==> config.mk <==
export PLATFORM = ihp-sg13g2
export DESIGN_NAME = hazard_scoreboard_unit
export DESIGN_NICKNAME = d
export VERILOG_FILES = /design/src/rtl/hazard_scoreboard_unit.sv
export SDC_FILE = /design/constraint.sdc
export NUM_CORES = 1
export LEC_CHECK = 0
export ABC_AREA = 0
export BUFFER_PORTS_ARGS = -buffer_cell sg13g2_buf_4
export CORE_MARGIN = 25
export CORE_UTILIZATION = 64
export DETAILED_ROUTE_END_ITERATION = 6
export MAX_ROUTING_LAYER = Metal4
export PLACE_DENSITY = 0.95
export SLEW_MARGIN = 20
export SYNTH_ARGS = -nofsm -noshare
export SYNTH_HDL_FRONTEND = slang
export SYNTH_SLANG_ARGS = --single-unit
==> constraint.sdc <==
create_clock -name clk -period 3.97 [get_ports clk]
set_input_delay 0.397 -clock clk [delete_from_list [all_inputs] [get_ports clk]]
set_output_delay 0.397 -clock clk [all_outputs]
set_load 0.02 [all_outputs]
==> src/rtl/hazard_scoreboard_unit.sv <==
`default_nettype none
// ============================================================================
// Module   : hazard_scoreboard_unit
// Brief    : ID-stage operand bypass select, load-use / long-op stall and a
//            register scoreboard for out-of-order multi-cycle retirement.
// Revision : 1.0
// ============================================================================
module hazard_scoreboard_unit #(
  parameter int REG_NUM_BITWIDTH = 5,
  parameter int NUM_SRC          = 2,
  parameter int MAX_LONG         = 4,
  parameter int PERF_BITWIDTH    = 16
) (
  input  logic                                  clk,
  input  logic                                  rst,
  input  logic                                  id_valid_i,
  input  logic [NUM_SRC*REG_NUM_BITWIDTH-1:0]   id_rs_i,
  input  logic [NUM_SRC-1:0]                    id_rs_used_i,
  input  logic [REG_NUM_BITWIDTH-1:0]           id_rd_i,
  input  logic                                  id_regWrite_i,
  input  logic                                  id_isLong_i,
  input  logic [REG_NUM_BITWIDTH-1:0]           ex_Rd_i,
  input  logic [REG_NUM_BITWIDTH-1:0]           mem_Rd_i,
  input  logic [REG_NUM_BITWIDTH-1:0]           wb_Rd_i,
  input  logic                                  ex_regWrite_i,
  input  logic                                  mem_regWrite_i,
  input  logic                                  wb_regWrite_i,
  input  logic                                  ex_isLoad_i,
  input  logic                                  long_done_i,
  input  logic [REG_NUM_BITWIDTH-1:0]           long_Rd_i,
  input  logic                                  flush_i,
  output logic [2*NUM_SRC-1:0]                  forward_o,
  output logic                                  stall_o,
  output logic                                  long_busy_o,
  output logic [PERF_BITWIDTH-1:0]              perf_stall_cnt_o,
  output logic                                  sb_err_o
);

  localparam int RNB      = REG_NUM_BITWIDTH;
  localparam int NUM_REGS = 2**RNB;
  localparam int CNT_W    = $clog2(MAX_LONG + 1);
  localparam logic [CNT_W-1:0] MAX_CNT = CNT_W'(MAX_LONG);

  function automatic logic f_hit(input logic             we,
                                 input logic [RNB-1:0]   rd,
                                 input logic [RNB-1:0]   r);
    return we && (rd != '0) && (rd == r);
  endfunction

  logic [NUM_REGS-1:0]      busy_q, busy_d;
  logic [CNT_W-1:0]         cnt_q, cnt_d;
  logic                     err_q, err_d;
  logic [PERF_BITWIDTH-1:0] perf_q, perf_d;

  logic [NUM_SRC-1:0]       w_load_use;
  logic [NUM_SRC-1:0]       w_raw_long;
  logic                     w_waw_long;
  logic                     w_struct;
  logic                     w_issue;
  logic                     w_clr_ok;
  logic                     w_clr_bad;

  for (genvar gi = 0; gi < NUM_SRC; gi++) begin : g_src
    logic [RNB-1:0] w_rs;
    logic           w_hit_ex, w_hit_mem, w_hit_wb;

    assign w_rs      = id_rs_i[gi*RNB +: RNB];
    assign w_hit_ex  = f_hit(ex_regWrite_i,  ex_Rd_i,  w_rs);
    assign w_hit_mem = f_hit(mem_regWrite_i, mem_Rd_i, w_rs);
    assign w_hit_wb  = f_hit(wb_regWrite_i,  wb_Rd_i,  w_rs);

    // Youngest producer wins: EX over MEM over WB.
    assign forward_o[2*gi +: 2] = w_hit_ex  ? 2'b10 :
                                  w_hit_mem ? 2'b01 :
                                  w_hit_wb  ? 2'b11 : 2'b00;

    assign w_load_use[gi] = id_rs_used_i[gi] && ex_isLoad_i && w_hit_ex;
    assign w_raw_long[gi] = id_rs_used_i[gi] && (w_rs != '0) && busy_q[w_rs];
  end

  // Stall is derived from registered scoreboard state only, so retirement
  // never reaches stall combinationally; the blocked reader goes next cycle.
  assign long_busy_o = (cnt_q == MAX_CNT);
  assign w_waw_long  = id_regWrite_i && (id_rd_i != '0) && busy_q[id_rd_i];
  assign w_struct    = id_isLong_i && long_busy_o;
  assign stall_o     = id_valid_i && !flush_i &&
                       ((|w_load_use) || (|w_raw_long) || w_waw_long || w_struct);

  assign w_issue   = id_valid_i && !flush_i && !stall_o && id_isLong_i &&
                     id_regWrite_i && (id_rd_i != '0);
  assign w_clr_ok  = long_done_i && (long_Rd_i != '0) &&  busy_q[long_Rd_i];
  assign w_clr_bad = long_done_i && (long_Rd_i != '0) && !busy_q[long_Rd_i];

  always_comb begin
    busy_d = busy_q;
    cnt_d  = cnt_q;
    err_d  = err_q;
    perf_d = perf_q;
    if (w_clr_ok) busy_d[long_Rd_i] = 1'b0;
    if (w_issue)  busy_d[id_rd_i]   = 1'b1;
    case ({w_issue, w_clr_ok})
      2'b10:   cnt_d = cnt_q + CNT_W'(1);
      2'b01:   cnt_d = cnt_q - CNT_W'(1);
      default: cnt_d = cnt_q;
    endcase
    if (w_clr_bad) err_d = 1'b1;
    if (stall_o && (perf_q != {PERF_BITWIDTH{1'b1}})) perf_d = perf_q + PERF_BITWIDTH'(1);
  end

  always_ff @(posedge clk) begin
    if (rst) begin
      busy_q <= '0;
      cnt_q  <= '0;
      err_q  <= 1'b0;
      perf_q <= '0;
    end else begin
      busy_q <= busy_d;
      cnt_q  <= cnt_d;
      err_q  <= err_d;
      perf_q <= perf_d;
    end
  end

  assign perf_stall_cnt_o = perf_q;
  assign sb_err_o         = err_q;

endmodule
`default_nettype wire
==> ihp-sg13g2_excerpts/config.mk <==
# Excerpt of ihp-sg13g2/config.mk
# A value set with ?= is a default, which the design's own settings replace.
export DONT_USE_CELLS += \
sg13g2_lgcp_1 \
sg13g2_sighold \
sg13g2_slgcp_1 \
sg13g2_dfrbp_2
export IO_PLACER_V ?= Metal2
export IO_PLACER_H ?= Metal3
export CORE_MARGIN ?= 17.5
export PLACE_DENSITY ?= 0.65
export MIN_ROUTING_LAYER    ?= Metal2
export MAX_ROUTING_LAYER    ?= Metal5
==> ihp-sg13g2_excerpts/tech.lef <==
# Excerpt of ihp-sg13g2/lef/sg13g2_tech.lef
LAYER Metal1
  TYPE ROUTING ;
  DIRECTION HORIZONTAL ;
  PITCH 0.42 ;
  WIDTH 0.16 ;
END Metal1
LAYER Metal2
  TYPE ROUTING ;
  DIRECTION VERTICAL ;
  PITCH 0.48 ;
  WIDTH 0.20 ;
END Metal2
LAYER Metal3
  TYPE ROUTING ;
  DIRECTION HORIZONTAL ;
  PITCH 0.42 ;
  WIDTH 0.20 ;
END Metal3
LAYER Metal4
  TYPE ROUTING ;
  DIRECTION VERTICAL ;
  PITCH 0.48 ;
  WIDTH 0.20 ;
END Metal4
LAYER Metal5
  TYPE ROUTING ;
  DIRECTION HORIZONTAL ;
  PITCH 0.42 ;
  WIDTH 0.20 ;
END Metal5
# Excerpt of ihp-sg13g2/lef/sg13g2_stdcell.lef
SITE CoreSite
  CLASS CORE ;
  SIZE 0.48 BY 3.78 ;
END CoreSite
==> ihp-sg13g2_excerpts/setRC.tcl <==
# Excerpt of ihp-sg13g2/setRC.tcl
# Resistance in kohm and capacitance in pF, per um of wire. Final timing uses extracted values instead.
set_layer_rc -layer Metal2 -resistance 2.53519E-03 -capacitance 1.69121E-04
set_layer_rc -layer Metal3 -resistance 1.54329E-03 -capacitance 1.82832E-04
set_layer_rc -layer Metal4 -resistance 6.31424E-04 -capacitance 1.66454E-04
set_layer_rc -layer Metal5 -resistance 6.84051E-04 -capacitance 8.57431E-05
set_wire_rc -signal -resistance 2.07259E-03 -capacitance 1.73072E-04
set_wire_rc -clock -resistance 2.48603E-03 -capacitance 1.44812E-04
==> ihp-sg13g2_excerpts/cells.lib <==
/* Parts of the Liberty data used for synthesis and timing (excerpt, values as in the source).
   Cells: for some kinds of gate, the type with the most instances after synthesis (run 1). Some
   cells of the worst setup path after layout (run 1) are included. Some of that path's arcs have
   their delay table, with only the index points near the path's slews and loads. Of an arc's
   conditions, only those that set its delay on the path are kept. Everything else is left out. */
/* ihp-sg13g2/lib/sg13g2_stdcell_typ_1p20V_25C.lib */
library (sg13g2_stdcell_typ_1p20V_25C) {
  delay_model : table_lookup;
  capacitive_load_unit (1,pf);
  leakage_power_unit : "1pW";
  time_unit : "1ns";
  voltage_unit : "1V";
  input_threshold_pct_fall : 50;
  input_threshold_pct_rise : 50;
  nom_temperature : 25;
  nom_voltage : 1.2;
  output_threshold_pct_fall : 50;
  output_threshold_pct_rise : 50;
  slew_lower_threshold_pct_fall : 20;
  slew_lower_threshold_pct_rise : 20;
  slew_upper_threshold_pct_fall : 80;
  slew_upper_threshold_pct_rise : 80;
  operating_conditions (sg13g2_stdcell_typ_1p20V_25C) {
    process : 1;
    temperature : 25;
    voltage : 1.2;
  }
  lu_table_template (TIMING_DELAY_7x7ds1) {
    variable_1 : input_net_transition;
    variable_2 : total_output_net_capacitance;
  }
  cell (sg13g2_a221oi_1) {
    area : 14.5152;
    pin (Y) {
      direction : "output";
      function : "!((A1*A2)+(B1*B2)+C1)";
      timing () {
        related_pin : "A1";
        timing_sense : negative_unate;
        timing_type : combinational;
        when : "(A2 * B1 * !B2 * !C1)";
        cell_rise (TIMING_DELAY_7x7ds1) {
          index_1 ("0.0186, 0.0966");
          index_2 ("0.001, 0.0234");
          values ( \
            "0.10679, 0.30735", \
            "0.135137, 0.3378" \
          );
        }
      }
    }
    pin (A1) {
      direction : "input";
      capacitance : 0.00296655;
    }
    pin (A2) {
      direction : "input";
      capacitance : 0.00300247;
    }
    pin (B1) {
      direction : "input";
      capacitance : 0.00292453;
    }
    pin (B2) {
      direction : "input";
      capacitance : 0.00302059;
    }
    pin (C1) {
      direction : "input";
      capacitance : 0.0028559;
    }
  }
  cell (sg13g2_buf_4) {
    area : 14.5152;
    pin (X) {
      direction : "output";
      function : "A";
      timing () {
        related_pin : "A";
        timing_sense : positive_unate;
        timing_type : combinational;
        cell_rise (TIMING_DELAY_7x7ds1) {
          index_1 ("0.0186, 0.0966, 0.174");
          index_2 ("0.001, 0.0936");
          values ( \
            "0.0708627, 0.146472", \
            "0.112562, 0.189354", \
            "0.142069, 0.221334" \
          );
        }
      }
    }
    pin (A) {
      direction : "input";
      capacitance : 0.00370215;
    }
  }
  cell (sg13g2_dfrbpq_1) {
    area : 48.9888;
    cell_leakage_power : 510.516;
    pin (Q) {
      direction : "output";
      function : "IQ";
    }
    pin (CLK) {
      direction : "input";
      capacitance : 0.00276968;
    }
    pin (D) {
      direction : "input";
      capacitance : 0.00141962;
    }
    pin (RESET_B) {
      direction : "input";
      capacitance : 0.00508666;
    }
    ff (IQ,IQN) {
      clear : "RESET_B'";
      clocked_on : "CLK";
      next_state : "D";
    }
  }
  cell (sg13g2_mux2_1) {
    area : 18.144;
    cell_leakage_power : 246.339;
    pin (X) {
      direction : "output";
      function : "(!S*A0)+(S*A1)";
      timing () {
        related_pin : "S";
        timing_sense : negative_unate;
        timing_type : combinational;
        when : "(A0 * !A1)";
        cell_fall (TIMING_DELAY_7x7ds1) {
          index_1 ("0.0186, 0.0966, 0.174");
          index_2 ("0.001, 0.0234");
          values ( \
            "0.138607, 0.204684", \
            "0.171992, 0.237997", \
            "0.193266, 0.259153" \
          );
        }
      }
    }
    pin (A0) {
      direction : "input";
      capacitance : 0.00278055;
    }
    pin (A1) {
      direction : "input";
      capacitance : 0.00288461;
    }
    pin (S) {
      direction : "input";
      capacitance : 0.00505031;
    }
  }
  cell (sg13g2_nand3_1) {
    area : 9.072;
    cell_leakage_power : 87.1848;
    pin (Y) {
      direction : "output";
      function : "!(A*B*C)";
      timing () {
        related_pin : "A";
        timing_sense : negative_unate;
        timing_type : combinational;
        cell_fall (TIMING_DELAY_7x7ds1) {
          index_1 ("0.0186, 0.0966");
          index_2 ("0.001, 0.0234, 0.039");
          values ( \
            "0.0439296, 0.180243, 0.273306", \
            "0.0694206, 0.217081, 0.310674" \
          );
        }
      }
    }
    pin (A) {
      direction : "input";
      capacitance : 0.00287977;
    }
    pin (B) {
      direction : "input";
      capacitance : 0.00300949;
    }
    pin (C) {
      direction : "input";
      capacitance : 0.00297917;
    }
  }
  cell (sg13g2_nor2_1) {
    area : 7.2576;
    cell_leakage_power : 82.9235;
    pin (Y) {
      direction : "output";
      function : "!(A+B)";
    }
    pin (A) {
      direction : "input";
      capacitance : 0.00304068;
    }
    pin (B) {
      direction : "input";
      capacitance : 0.00291906;
    }
  }
  cell (sg13g2_o21ai_1) {
    area : 9.072;
    cell_leakage_power : 126.64;
    pin (Y) {
      direction : "output";
      function : "!((A1+A2)*B1)";
      timing () {
        related_pin : "A2";
        timing_sense : negative_unate;
        timing_type : combinational;
        cell_rise (TIMING_DELAY_7x7ds1) {
          index_1 ("0.3294, 0.6408");
          index_2 ("0.001, 0.0234");
          values ( \
            "0.138326, 0.351492", \
            "0.182284, 0.454787" \
          );
        }
      }
    }
    pin (A1) {
      direction : "input";
      capacitance : 0.00337155;
    }
    pin (A2) {
      direction : "input";
      capacitance : 0.0033406;
    }
    pin (B1) {
      direction : "input";
      capacitance : 0.00320963;
    }
  }
}
**Use of the excerpt's cells after synthesis (run 1)**

Cells by type:

| library cell | number | area of all instances (sq um) |
|---|---|---|
| dfrbpq_1 | 51 | 2498.4 |
| nand3_1 | 40 | 362.9 |
| mux2_1 | 38 | 689.5 |
| o21ai_1 | 36 | 326.6 |
| nor2_1 | 32 | 232.2 |
| buf_4 | 8 | 116.1 |
| a221oi_1 | 7 | 101.6 |
| types not in the excerpt (31) | 331 | 4022.4 |
| total | 543 | 8349.7 |

**Slew, load and delay along the final worst setup path (run 1)**

Loads are pin plus wire capacitance. Wire resistance can move a delay away from a plain table lookup.

- Path type: input -> register
- Input arrival: 0.3970 ns

Arcs:

| library cell | timing arc | edge in and out | input wire delay (ns) | slew at the input (ns) | load capacitance (pF) | cell delay (ns) |
|---|---|---|---|---|---|---|
| buf_4 | A -> X | rise -> rise | 0.0001 | 0.0001 | 0.0157 | 0.0729 |
| buf_1 | A -> X | rise -> rise | 0.0002 | 0.0316 | 0.0466 | 0.1854 |
| buf_1 | A -> X | rise -> rise | 0.0006 | 0.1946 | 0.0496 | 0.2475 |
| buf_1 | A -> X | rise -> rise | 0.0010 | 0.2072 | 0.0282 | 0.1907 |
| mux2_1 | S -> X | rise -> fall | 0.0002 | 0.1216 | 0.0051 | 0.1910 |
| nand3_1 | C -> Y | fall -> rise | 0.0000 | 0.0420 | 0.0051 | 0.0531 |
| nand3_1 | A -> Y | rise -> fall | 0.0000 | 0.0528 | 0.0050 | 0.0803 |
| a221oi_1 | A1 -> Y | fall -> rise | 0.0000 | 0.0689 | 0.0100 | 0.2063 |
| nand3_1 | B -> Y | rise -> fall | 0.0000 | 0.1889 | 0.0065 | 0.1380 |
| nor3_2 | C -> Y | fall -> rise | 0.0001 | 0.0994 | 0.0396 | 0.2499 |
| nand4_1 | D -> Y | rise -> fall | 0.0004 | 0.2765 | 0.0445 | 0.5085 |
| o21ai_1 | A2 -> Y | fall -> rise | 0.0010 | 0.5057 | 0.0060 | 0.2186 |

- Arrival time: 2.7429 ns
- Data required time: 4.0529 ns
- Setup slack: 1.3100 ns

==> flow_summary.yaml, run 1 <==
detailed_routing:
  metal4_length_mm: 2.054
  via_count: 4739
  wl_metal3_mm: 8.428
  via_per_inst: 7.137
  wl_metal2_mm: 9.583
  wire_per_inst_um: 30.22
  drc: 0
  drt_iter0_drc: 447
  drt_pass1_iterations: 4
  wl_mm: 20.07
  route.antenna.remaining_nets: 0
power_and_ir_drop:
  ir_drop_uv: 1901
  power_frac_clock_pct: 19.8
  comb_power_share_pct: 15.4
  pwr-share-seq_pct: 64.8
  p_per_area_nw_per_um2: 112.7
  switching_share_pct: 19.64
  leakagePower_uw: 0.2487
  intPower_uw: 862.4
  switching_power_uw: 210.8
cells_and_area:
  antennaDiodeCount: 0
  fin_area_sq_um: 9527
  area_growth_pct: 14.10
  layout_commonest_cell: "buf_4"
  nets: 709
  drive_gt1_share_pct: 13.40
  final_cell_mix: "buf_4 (79), dfrbpq_1 (51), tiehi (51)"
setup_path:
  crit_arrival_ns: 2.74
  startpoint_type: "primary input"
  crit_chain: "buf_4, buf_1, buf_1, buf_1, mux2_1, nand3_1, nand3_1, a221oi_1, nand3_1, nor3_2, nand4_1, o21ai_1"
  critPathKind: "in2reg"
  crit_slowest_cell: "nand4_1"
  cp.required_ns: 4.05
  setup.worst_path.end_class: "flop"
  critical_path.max_fanout: 8
  cpPeakStageDelay_ns: 0.51
synth:
  yosysSeqAreaShare_pct: 29.92
  netlist_top_cells_area: "dfrbpq_1 (30%), mux4_1 (8.7%), mux2_1 (8.3%)"
  synth_cells: 543
  synthFlopType: "dfrbpq_1"
  ys_ff_latch: 51
  yosys.area.top_type_share_pct: 29.92
  ys_warn_count: 1
  syn_area_sq_um: 8350
  avgSynthCellArea_sq_um: 15.38
  netlist.top_cell.by_area: "dfrbpq_1"
  ys_types: 38
global_routing:
  track_usage_pct: 14.06
  grt_pass1_wl_mm: 31.15
  grt_antenna_before_repair: 0
  grt-ovfl-total: 0
  grt_max_degree: 9
  grt_pass1_vias: 4499
clock_tree:
  cts.path.max_buffers: 2
  clk_pin_slew_ns: 0.06
  cts_tree: "done"
  cts_made_buffers: 9
  cts_root_buf: "buf_4"
  cts-resized-gates: 0
  cts_setup_buffers: 0
  postCtsHoldBufs: 0
  clk_latency_ns: 0.24
  clock_sinks: 51
  cts_htree_levels: 3
die:
  die_w_um: 164.2
  taps: 0
  die_y_um: 164.2
  start_util_pct: 66.96
  pin_count: 71
  dieArea_sq_um: 26970
  coreArea_sq_um: 12470
  rows: 29
timing:
  tightest_slew_ns: 0.5057
  finalHoldViolCount: 0
  finalMaxSlewViolations: 0
  rsz0062_at_grt: "no"
  drv_fanout: 0
  final.setup.tns_ns: 0
  max_slew_margin_pct: 79.83
  fmax_mhz: 375.9
  setup-violations-final: 0
  fin_crit_sh_pct: 67.00
  fin_skew_ns: 0.009897
  min_period_ns: 2.660
flow_run:
  cap_violations: 0
status:
  status: "finished, final reports clean"
place:
  post_dp_cell_area_sq_um: 9370
  portBuffers: 70
  hpwl_mm: 15.51
  gp_congestion: 0.7062
hold_path:
  hold_path_class: "reg2reg"
synth_stat cells, types with 4 or more instances:
cell type	count
a221oi_1	7
buf_2	13
mux4_1	19
a22oi_1	4
and2_1	18
dfrbpq_1	51
nor2_1	32
and3_1	4
nand4_1	11
nor3_1	17
o21ai_1	36
a21oi_1	31
xnor2_1	15
nor2b_1	31
a21o_1	17
xor2_1	17
buf_1	17
inv_1	15
nand2b_1	17
nor4_1	6
buf_8	8
nand3_1	40
and4_1	10
nand2_1	35
buf_4	8
nand3b_1	5
mux2_1	38
worst max-delay path, delay by kind of cell:
family                 cells  cell delay [ns]
muxes                      1             0.19
AOI/OAI and AO/OA          2             0.43
and+or+nand+nor            5             1.03
buffers and inverters      4             0.70
state kept, by name, indices dropped and copies added, names as in the netlist:
| signal | cells |
|---|---|
| sb_err_o | 1 |
| busy_q | 31 |
| cnt_q | 3 |
| perf_stall_cnt_o | 16 |
per-layer routing:
layer / global-route usage [%] / share of wire (%) / up-vias
Metal2: 26.82 / 48 / 2194
Metal1: - / - / 2176
Metal4: 0.8180 / 10 / 0
Metal5: - / 0 / -
Metal3: 14.42 / 42 / 369
through the flow:
stage / hold WS, ns / utilization, % / total power (uW) / setup slack [ns] / cells
after detailed placement: 0.2853 / 75.13 / 865.9 / 1.212 / 650
after floorplan: 0.3148 / - / 821.7 / 2.054 / 593
after global routing: 0.3006 / 76.40 / 1105 / 1.178 / 664
after CTS: 0.2985 / 76.40 / 1070 / 1.402 / 664
final: 0.2915 / 76.40 / 1073 / 1.310 / 664
after global placement: 0.2766 / 75.13 / 861.1 / 1.346 / 650
final cells by class:
type	instances	area, sq um
fillers	517	2943
tie cells	51	370.1
clock inverters	5	27.22
inverters	15	81.65
repair buffers	106	1277
flip-flops and latches	51	2498
clock buffers	9	130.6
multi-input cells	427	5142
power by group through the flow:
stage	sequential (uW)	clock (uW)	combinational [uW]
after global routing	694	234	177
after global placement	706	0	155
after detailed placement	706	0	160
final	695	213	165
after floorplan	707	0	115
after CTS	695	214	161
path summary, 6_finish.rpt:
path	slack, ns	end	start	depth (start not counted)
setup / recovery	1.31	busy_q[31]	id_rd_i[1]	12
hold / removal	0.29	sb_err_o	sb_err_o	2
setup reg to reg	1.84	busy_q[31]	busy_q[12]	7
hold reg to reg	0.29	sb_err_o	sb_err_o	2
cells by family (layout without fill, tap and decap cells):
logic type / Yosys count / in the layout / share of synthesized area, %
AOI/OAI and AO/OA: 95 / 95 / 11.60
xor gates and xnor gates: 32 / 32 / 5.563
buffers and inverters: 64 / 135 / 8.410
DFF: 51 / 51 / 29.92
muxes: 59 / 59 / 17.41
other: 1 / 51 / 0.08692
and+or+nand+nor: 241 / 241 / 27.01
No activity file was read; power rests on OpenSTA's default activity.
==> run 2: changes to the inputs <==
- CORE_UTILIZATION: 64 -> 54
- PLACE_DENSITY: 0.95 -> 0.88
- clock period: 3.97 -> 2.41 ns (I/O delays scaled with it)
==> run 2 against run 1 <==
Effect of this change:
- cell area grew 0.19%
- hold slack lost 0.077 ns
- worst setup slack lost 0.83 ns
- combinational power grew 63%
- via count shrank 7.1%
- first-iteration DRC count shrank 40%
- global-route usage shrank 2.4 points
- routed wire length shrank 6.2%
- flip-flop and latch count is the same
- sequential share of layout area is essentially flat
- highest routed layer unchanged
==> flow_summary.yaml, run 2 (synthesized netlist as in run 1, its figures left out) <==
clock_tree:
  cts_htree_levels: 3
  cts-resized-gates: 0
  cts_made_buffers: 9
  cts_tree: "done"
  postCtsHoldBufs: 0
  cts_setup_buffers: 0
  clock_sinks: 51
  clk_latency_ns: 0.23
  cts_root_buf: "buf_4"
  clk_pin_slew_ns: 0.05
  cts.path.max_buffers: 2
timing:
  finalMaxSlewViolations: 0
  tightest_slew_ns: 0.4251
  finalHoldViolCount: 0
  drv_fanout: 0
  fmax_mhz: 519.3
  timing.hold.ws_ns: 0.2145
  fin_crit_sh_pct: 79.90
  max_slew_margin_pct: 83.04
  fin_skew_ns: 0.008966
  rsz0062_at_grt: "no"
  final.setup.tns_ns: 0
  setup-violations-final: 0
  min_period_ns: 1.926
setup_path:
  cp.required_ns: 2.52
  crit_slowest_cell: "and4_1"
  crit_chain: "buf_4, buf_1, buf_1, nor2b_2, and2_1, a21o_1, a221oi_1, nand3_1, nor3_2, and4_1, a21o_1"
  cpPeakStageDelay_ns: 0.36
  crit_arrival_ns: 2.04
  setup.worst_path.end_class: "flop"
  critical_path.max_fanout: 8
  startpoint_type: "primary input"
  critPathKind: "in2reg"
die:
  pin_count: 71
  die_w_um: 174.4
  start_util_pct: 55.74
  dieArea_sq_um: 30400
  coreArea_sq_um: 14980
  die_y_um: 174.4
  taps: 0
  rows: 32
power_and_ir_drop:
  p_per_area_nw_per_um2: 184.2
  leakagePower_uw: 0.3910
  ir_drop_uv: 2855
detailed_routing:
  wl_mm: 18.82
  drt_pass1_iterations: 4
  route.antenna.remaining_nets: 0
  via_per_inst: 6.613
  drc: 0
  wire_per_inst_um: 28.26
  drt_iter0_drc: 268
  via_count: 4404
global_routing:
  track_usage_pct: 11.61
  grt_pass1_wl_mm: 30.10
  grt_max_degree: 9
  grt-ovfl-total: 0
  grt_antenna_before_repair: 0
  grt_pass1_vias: 4397
cells_and_area:
  nets: 711
  final.fill_count: 770
  drive_gt1_share_pct: 13.66
  area_growth_pct: 14.32
  final_cell_mix: "buf_4 (79), dfrbpq_1 (51), tiehi (51)"
  multi_input_comb_area_sq_um: 5142
  antennaDiodeCount: 0
  seq_area_sq_um: 2498
  largest_reg_flops: 31
  top_register: "busy_q"
  layout_commonest_cell: "buf_4"
status:
  status: "finished, final reports clean"
place:
  gp_congestion: 0.7341
  hpwl_mm: 15.37
  portBuffers: 70
flow_run:
  cap_violations: 0
hold_path:
  hold_path_class: "in2reg"
-- run 2: cell types whose count changed in the layout (fill, tap and decap cells not counted), sizes merged --
cell	previous run	this run
buf	115	117
-- run 2: per-stage QoR --
step	area [sq um]	utilization (%)	setup WS, ns	power [uW]	cells
2_1_floorplan	8713	-	0.6822	1353	593
3_3_place_gp	9388	62.67	0.3395	1419	652
3_5_place_dp	9388	62.67	0.2964	1427	652
4_1_cts	9546	63.72	0.5350	1763	666
5_1_grt	9546	63.72	0.3472	1824	666
6_report	9546	63.72	0.4844	1758	666
-- run 2: where the power goes --
group | internal [uW] | switching [uW]
logic | 134 | 136
registers | 1140 | 2.73
clock network | 144 | 198
total | 1420 | 337
-- run 2: worst paths after layout --
path | start | to | slack (ns) | cells past startpoint
worst max-delay path | id_rd_i[4] | busy_q[10] | 0.48 | 11
worst min-delay path | id_rd_i[2] | busy_q[31] | 0.21 | 3
worst min register to register | sb_err_o | sb_err_o | 0.30 | 2
worst max register to register | perf_stall_cnt_o[0] | perf_stall_cnt_o[3] | 0.50 | 9
-- run 2: worst max-delay path: cells and delay by family --
family	cells	cell delay, ns
buffers and inverters	3	0.36
AOI/OAI and AO/OA	3	0.49
and+or+nand+nor	5	0.96
-- run 2: routing by layer --
metal / routed length [um] / global-route usage [%] / up-vias
Metal5: 0 / - / -
Metal4: 1298 / 0.2033 / 0
Metal3: 7886 / 12.31 / 232
Metal2: 9634 / 22.13 / 1991
Metal1: - / - / 2181
-- run 2: area by class of cell --
| class | instances | area share, % |
|---|---|---|
| clock buffers | 9 | 1.369 |
| clock inverters | 5 | 0.2851 |
| inverters | 15 | 0.8554 |
| multi-input cells | 427 | 53.87 |
| flip-flops and latches | 51 | 26.17 |
| tie cells | 51 | 3.878 |
| repair buffers | 108 | 13.57 |
==> run 3: changes to the inputs <==
- CORE_UTILIZATION: 54 -> 60
- PLACE_DENSITY: 0.88 -> 0.92
- clock period: 2.41 -> 2 ns (I/O delays scaled with it)
==> run 3 against run 2 <==
Effect of this change:
- worst setup slack worse by 0.33 ns
- flip-flop and latch count unchanged
- die area fell by 7.2%
- cell area up 1.3%
- critical path type is now reg2out
- hold slack got worse by 0.043 ns
- global-route usage rose by 1.2 points
- sequential power up 20%
- critical path depth is 2 lower
- routed wire length rose by 3.3%
==> flow_summary.yaml, run 3 (synthesized netlist as in run 1, its figures left out) <==
global_routing:
  track_usage_pct: 12.82
  grt_antenna_before_repair: 0
  grt_pass1_vias: 4395
  grt-ovfl-total: 0
  grt_max_degree: 9
  grt_pass1_wl_mm: 30.20
place:
  portBuffers: 70
  post_dp_cell_area_sq_um: 9480
  dp.cells: 663
  post-place-ws_ns: 0.06643
  hpwl_mm: 15.67
  gp_congestion: 0.7283
detailed_routing:
  metal4_length_mm: 1.443
  via_count: 4572
  wl_mm: 19.44
  wl_metal3_mm: 8.363
  wl_metal2_mm: 9.631
  drc: 0
  via_per_inst: 6.714
  drt_pass1_iterations: 4
  drt_iter0_drc: 406
  route.antenna.remaining_nets: 0
  wire_per_inst_um: 28.54
setup_path:
  crit_chain: "mux4_1, nand3_1, nand4_1, a221oi_1, nor3_1, buf_1, nor3_2, nor2_2, buf_4"
  critPathKind: "reg2out"
  cp.required_ns: 1.80
  setup.worst_path.end_class: "primary output"
  crit_slowest_cell: "dfrbpq_1"
  startpoint_type: "flop"
  cpPeakStageDelay_ns: 0.24
  critical_path.max_fanout: 6
  crit_arrival_ns: 1.65
power_and_ir_drop:
  intPower_uw: 1719
  ir_drop_uv: 4571
  leakagePower_uw: 0.2841
  pwr-share-seq_pct: 64.9
  switching_share_pct: 19.28
  p_per_area_nw_per_um2: 220.2
  comb_power_share_pct: 15.8
  power_frac_clock_pct: 19.4
  switching_power_uw: 410.4
cells_and_area:
  drive_gt1_share_pct: 14.24
  seq_area_sq_um: 2502
  fin_area_sq_um: 9671
  nets: 726
  antennaDiodeCount: 0
  multi_input_comb_area_sq_um: 5142
  layout_commonest_cell: "buf_4"
  final.fill_count: 600
  area_growth_pct: 15.82
  fin_cells: 681
  largest_reg_flops: 31
  final_cell_mix: "buf_4 (80), tiehi (51), dfrbpq_1 (49)"
  top_register: "busy_q"
clock_tree:
  cts_made_buffers: 9
  cts_tree: "done"
  clock_sinks: 51
  cts_htree_levels: 3
  clk_pin_slew_ns: 0.05
  clk_latency_ns: 0.24
  cts_root_buf: "buf_4"
  cts.path.max_buffers: 2
  postCtsHoldBufs: 0
status:
  status: "finished, final reports clean"
die:
  pin_count: 71
  coreArea_sq_um: 13280
  dieArea_sq_um: 28210
  taps: 0
  die_y_um: 168.0
  start_util_pct: 62.87
  die_w_um: 168.0
  rows: 30
timing:
  min_period_ns: 1.846
  drv_fanout: 0
  finalHoldViolCount: 0
  fin_ws_ns: 0.1537
  setup-violations-final: 0
  final.setup.tns_ns: 0
  fin_crit_sh_pct: 92.32
  finalMaxSlewViolations: 0
  fmax_mhz: 541.6
  tightest_slew_ns: 0.3169
  max_slew_margin_pct: 87.36
  fin_skew_ns: 0.003051
hold_path:
  hold_path_class: "in2reg"
flow_run:
  cap_violations: 0
[run 3: changes by cell type in the layout (fill, tap and decap cells not counted), sizes merged]
cell,change
buf,+15
[run 3: cell type report]
type                    count  share of cell area, %
flip-flops and latches     51                  25.87
repair buffers            123                  14.65
tie cells                  51                  3.827
inverters                  15                 0.8443
clock buffers               9                  1.351
multi-input cells         427                  53.17
clock inverters             5                 0.2814
[run 3: power by group through the flow]
stage          clock (uW)  combinational, uW  sequential (uW)
2_1_floorplan           0                228             1400
3_3_place_gp            0                312             1400
3_5_place_dp            0                323             1400
4_1_cts               422                325             1380
5_1_grt               469                359             1380
6_report              413                336             1380
[run 3: path summary, 6_finish.rpt]
kind	from	to	slack [ns]	cells after the start
max	busy_q[30]	stall_o	0.15	9
min	id_rd_i[4]	busy_q[31]	0.17	3
max reg2reg	perf_stall_cnt_o[0]	perf_stall_cnt_o[1]	0.16	8
min reg2reg	sb_err_o	sb_err_o	0.30	2
[run 3: per-stage QoR]
step | hold slack, ns | total power, uW | utilization [%]
after CTS | 0.1655 | 2127 | 72.57
after global placement | 0.2819 | 1713 | 71.38
after floorplan | 0.3148 | 1631 | -
final | 0.1713 | 2129 | 72.81
after detailed placement | 0.2968 | 1725 | 71.38
after global routing | 0.1611 | 2206 | 72.81
[run 3: metal layers]
metal / part of all wire (%) / track usage [%]
Metal2: 50 / 24.70
Metal3: 43 / 13.48
Metal4: 7.4 / 0.1108
Metal5: 0 / -
[run 3: critical path: cells and delay by family, from the launching register on]
family / cells / cell delay [ns]
AND/OR/NAND/NOR: 5 / 0.62
flip-flops: 1 / 0.24
multiplexers: 1 / 0.22
buffers and inverters: 2 / 0.20
AO/OA/AOI/OAI: 1 / 0.12
[run 3: repair_timing]
item | CTS | global route
setup endpoints to repair | 0 | 1
resized for setup | 0 | 2
setup buffers | 0 | 4
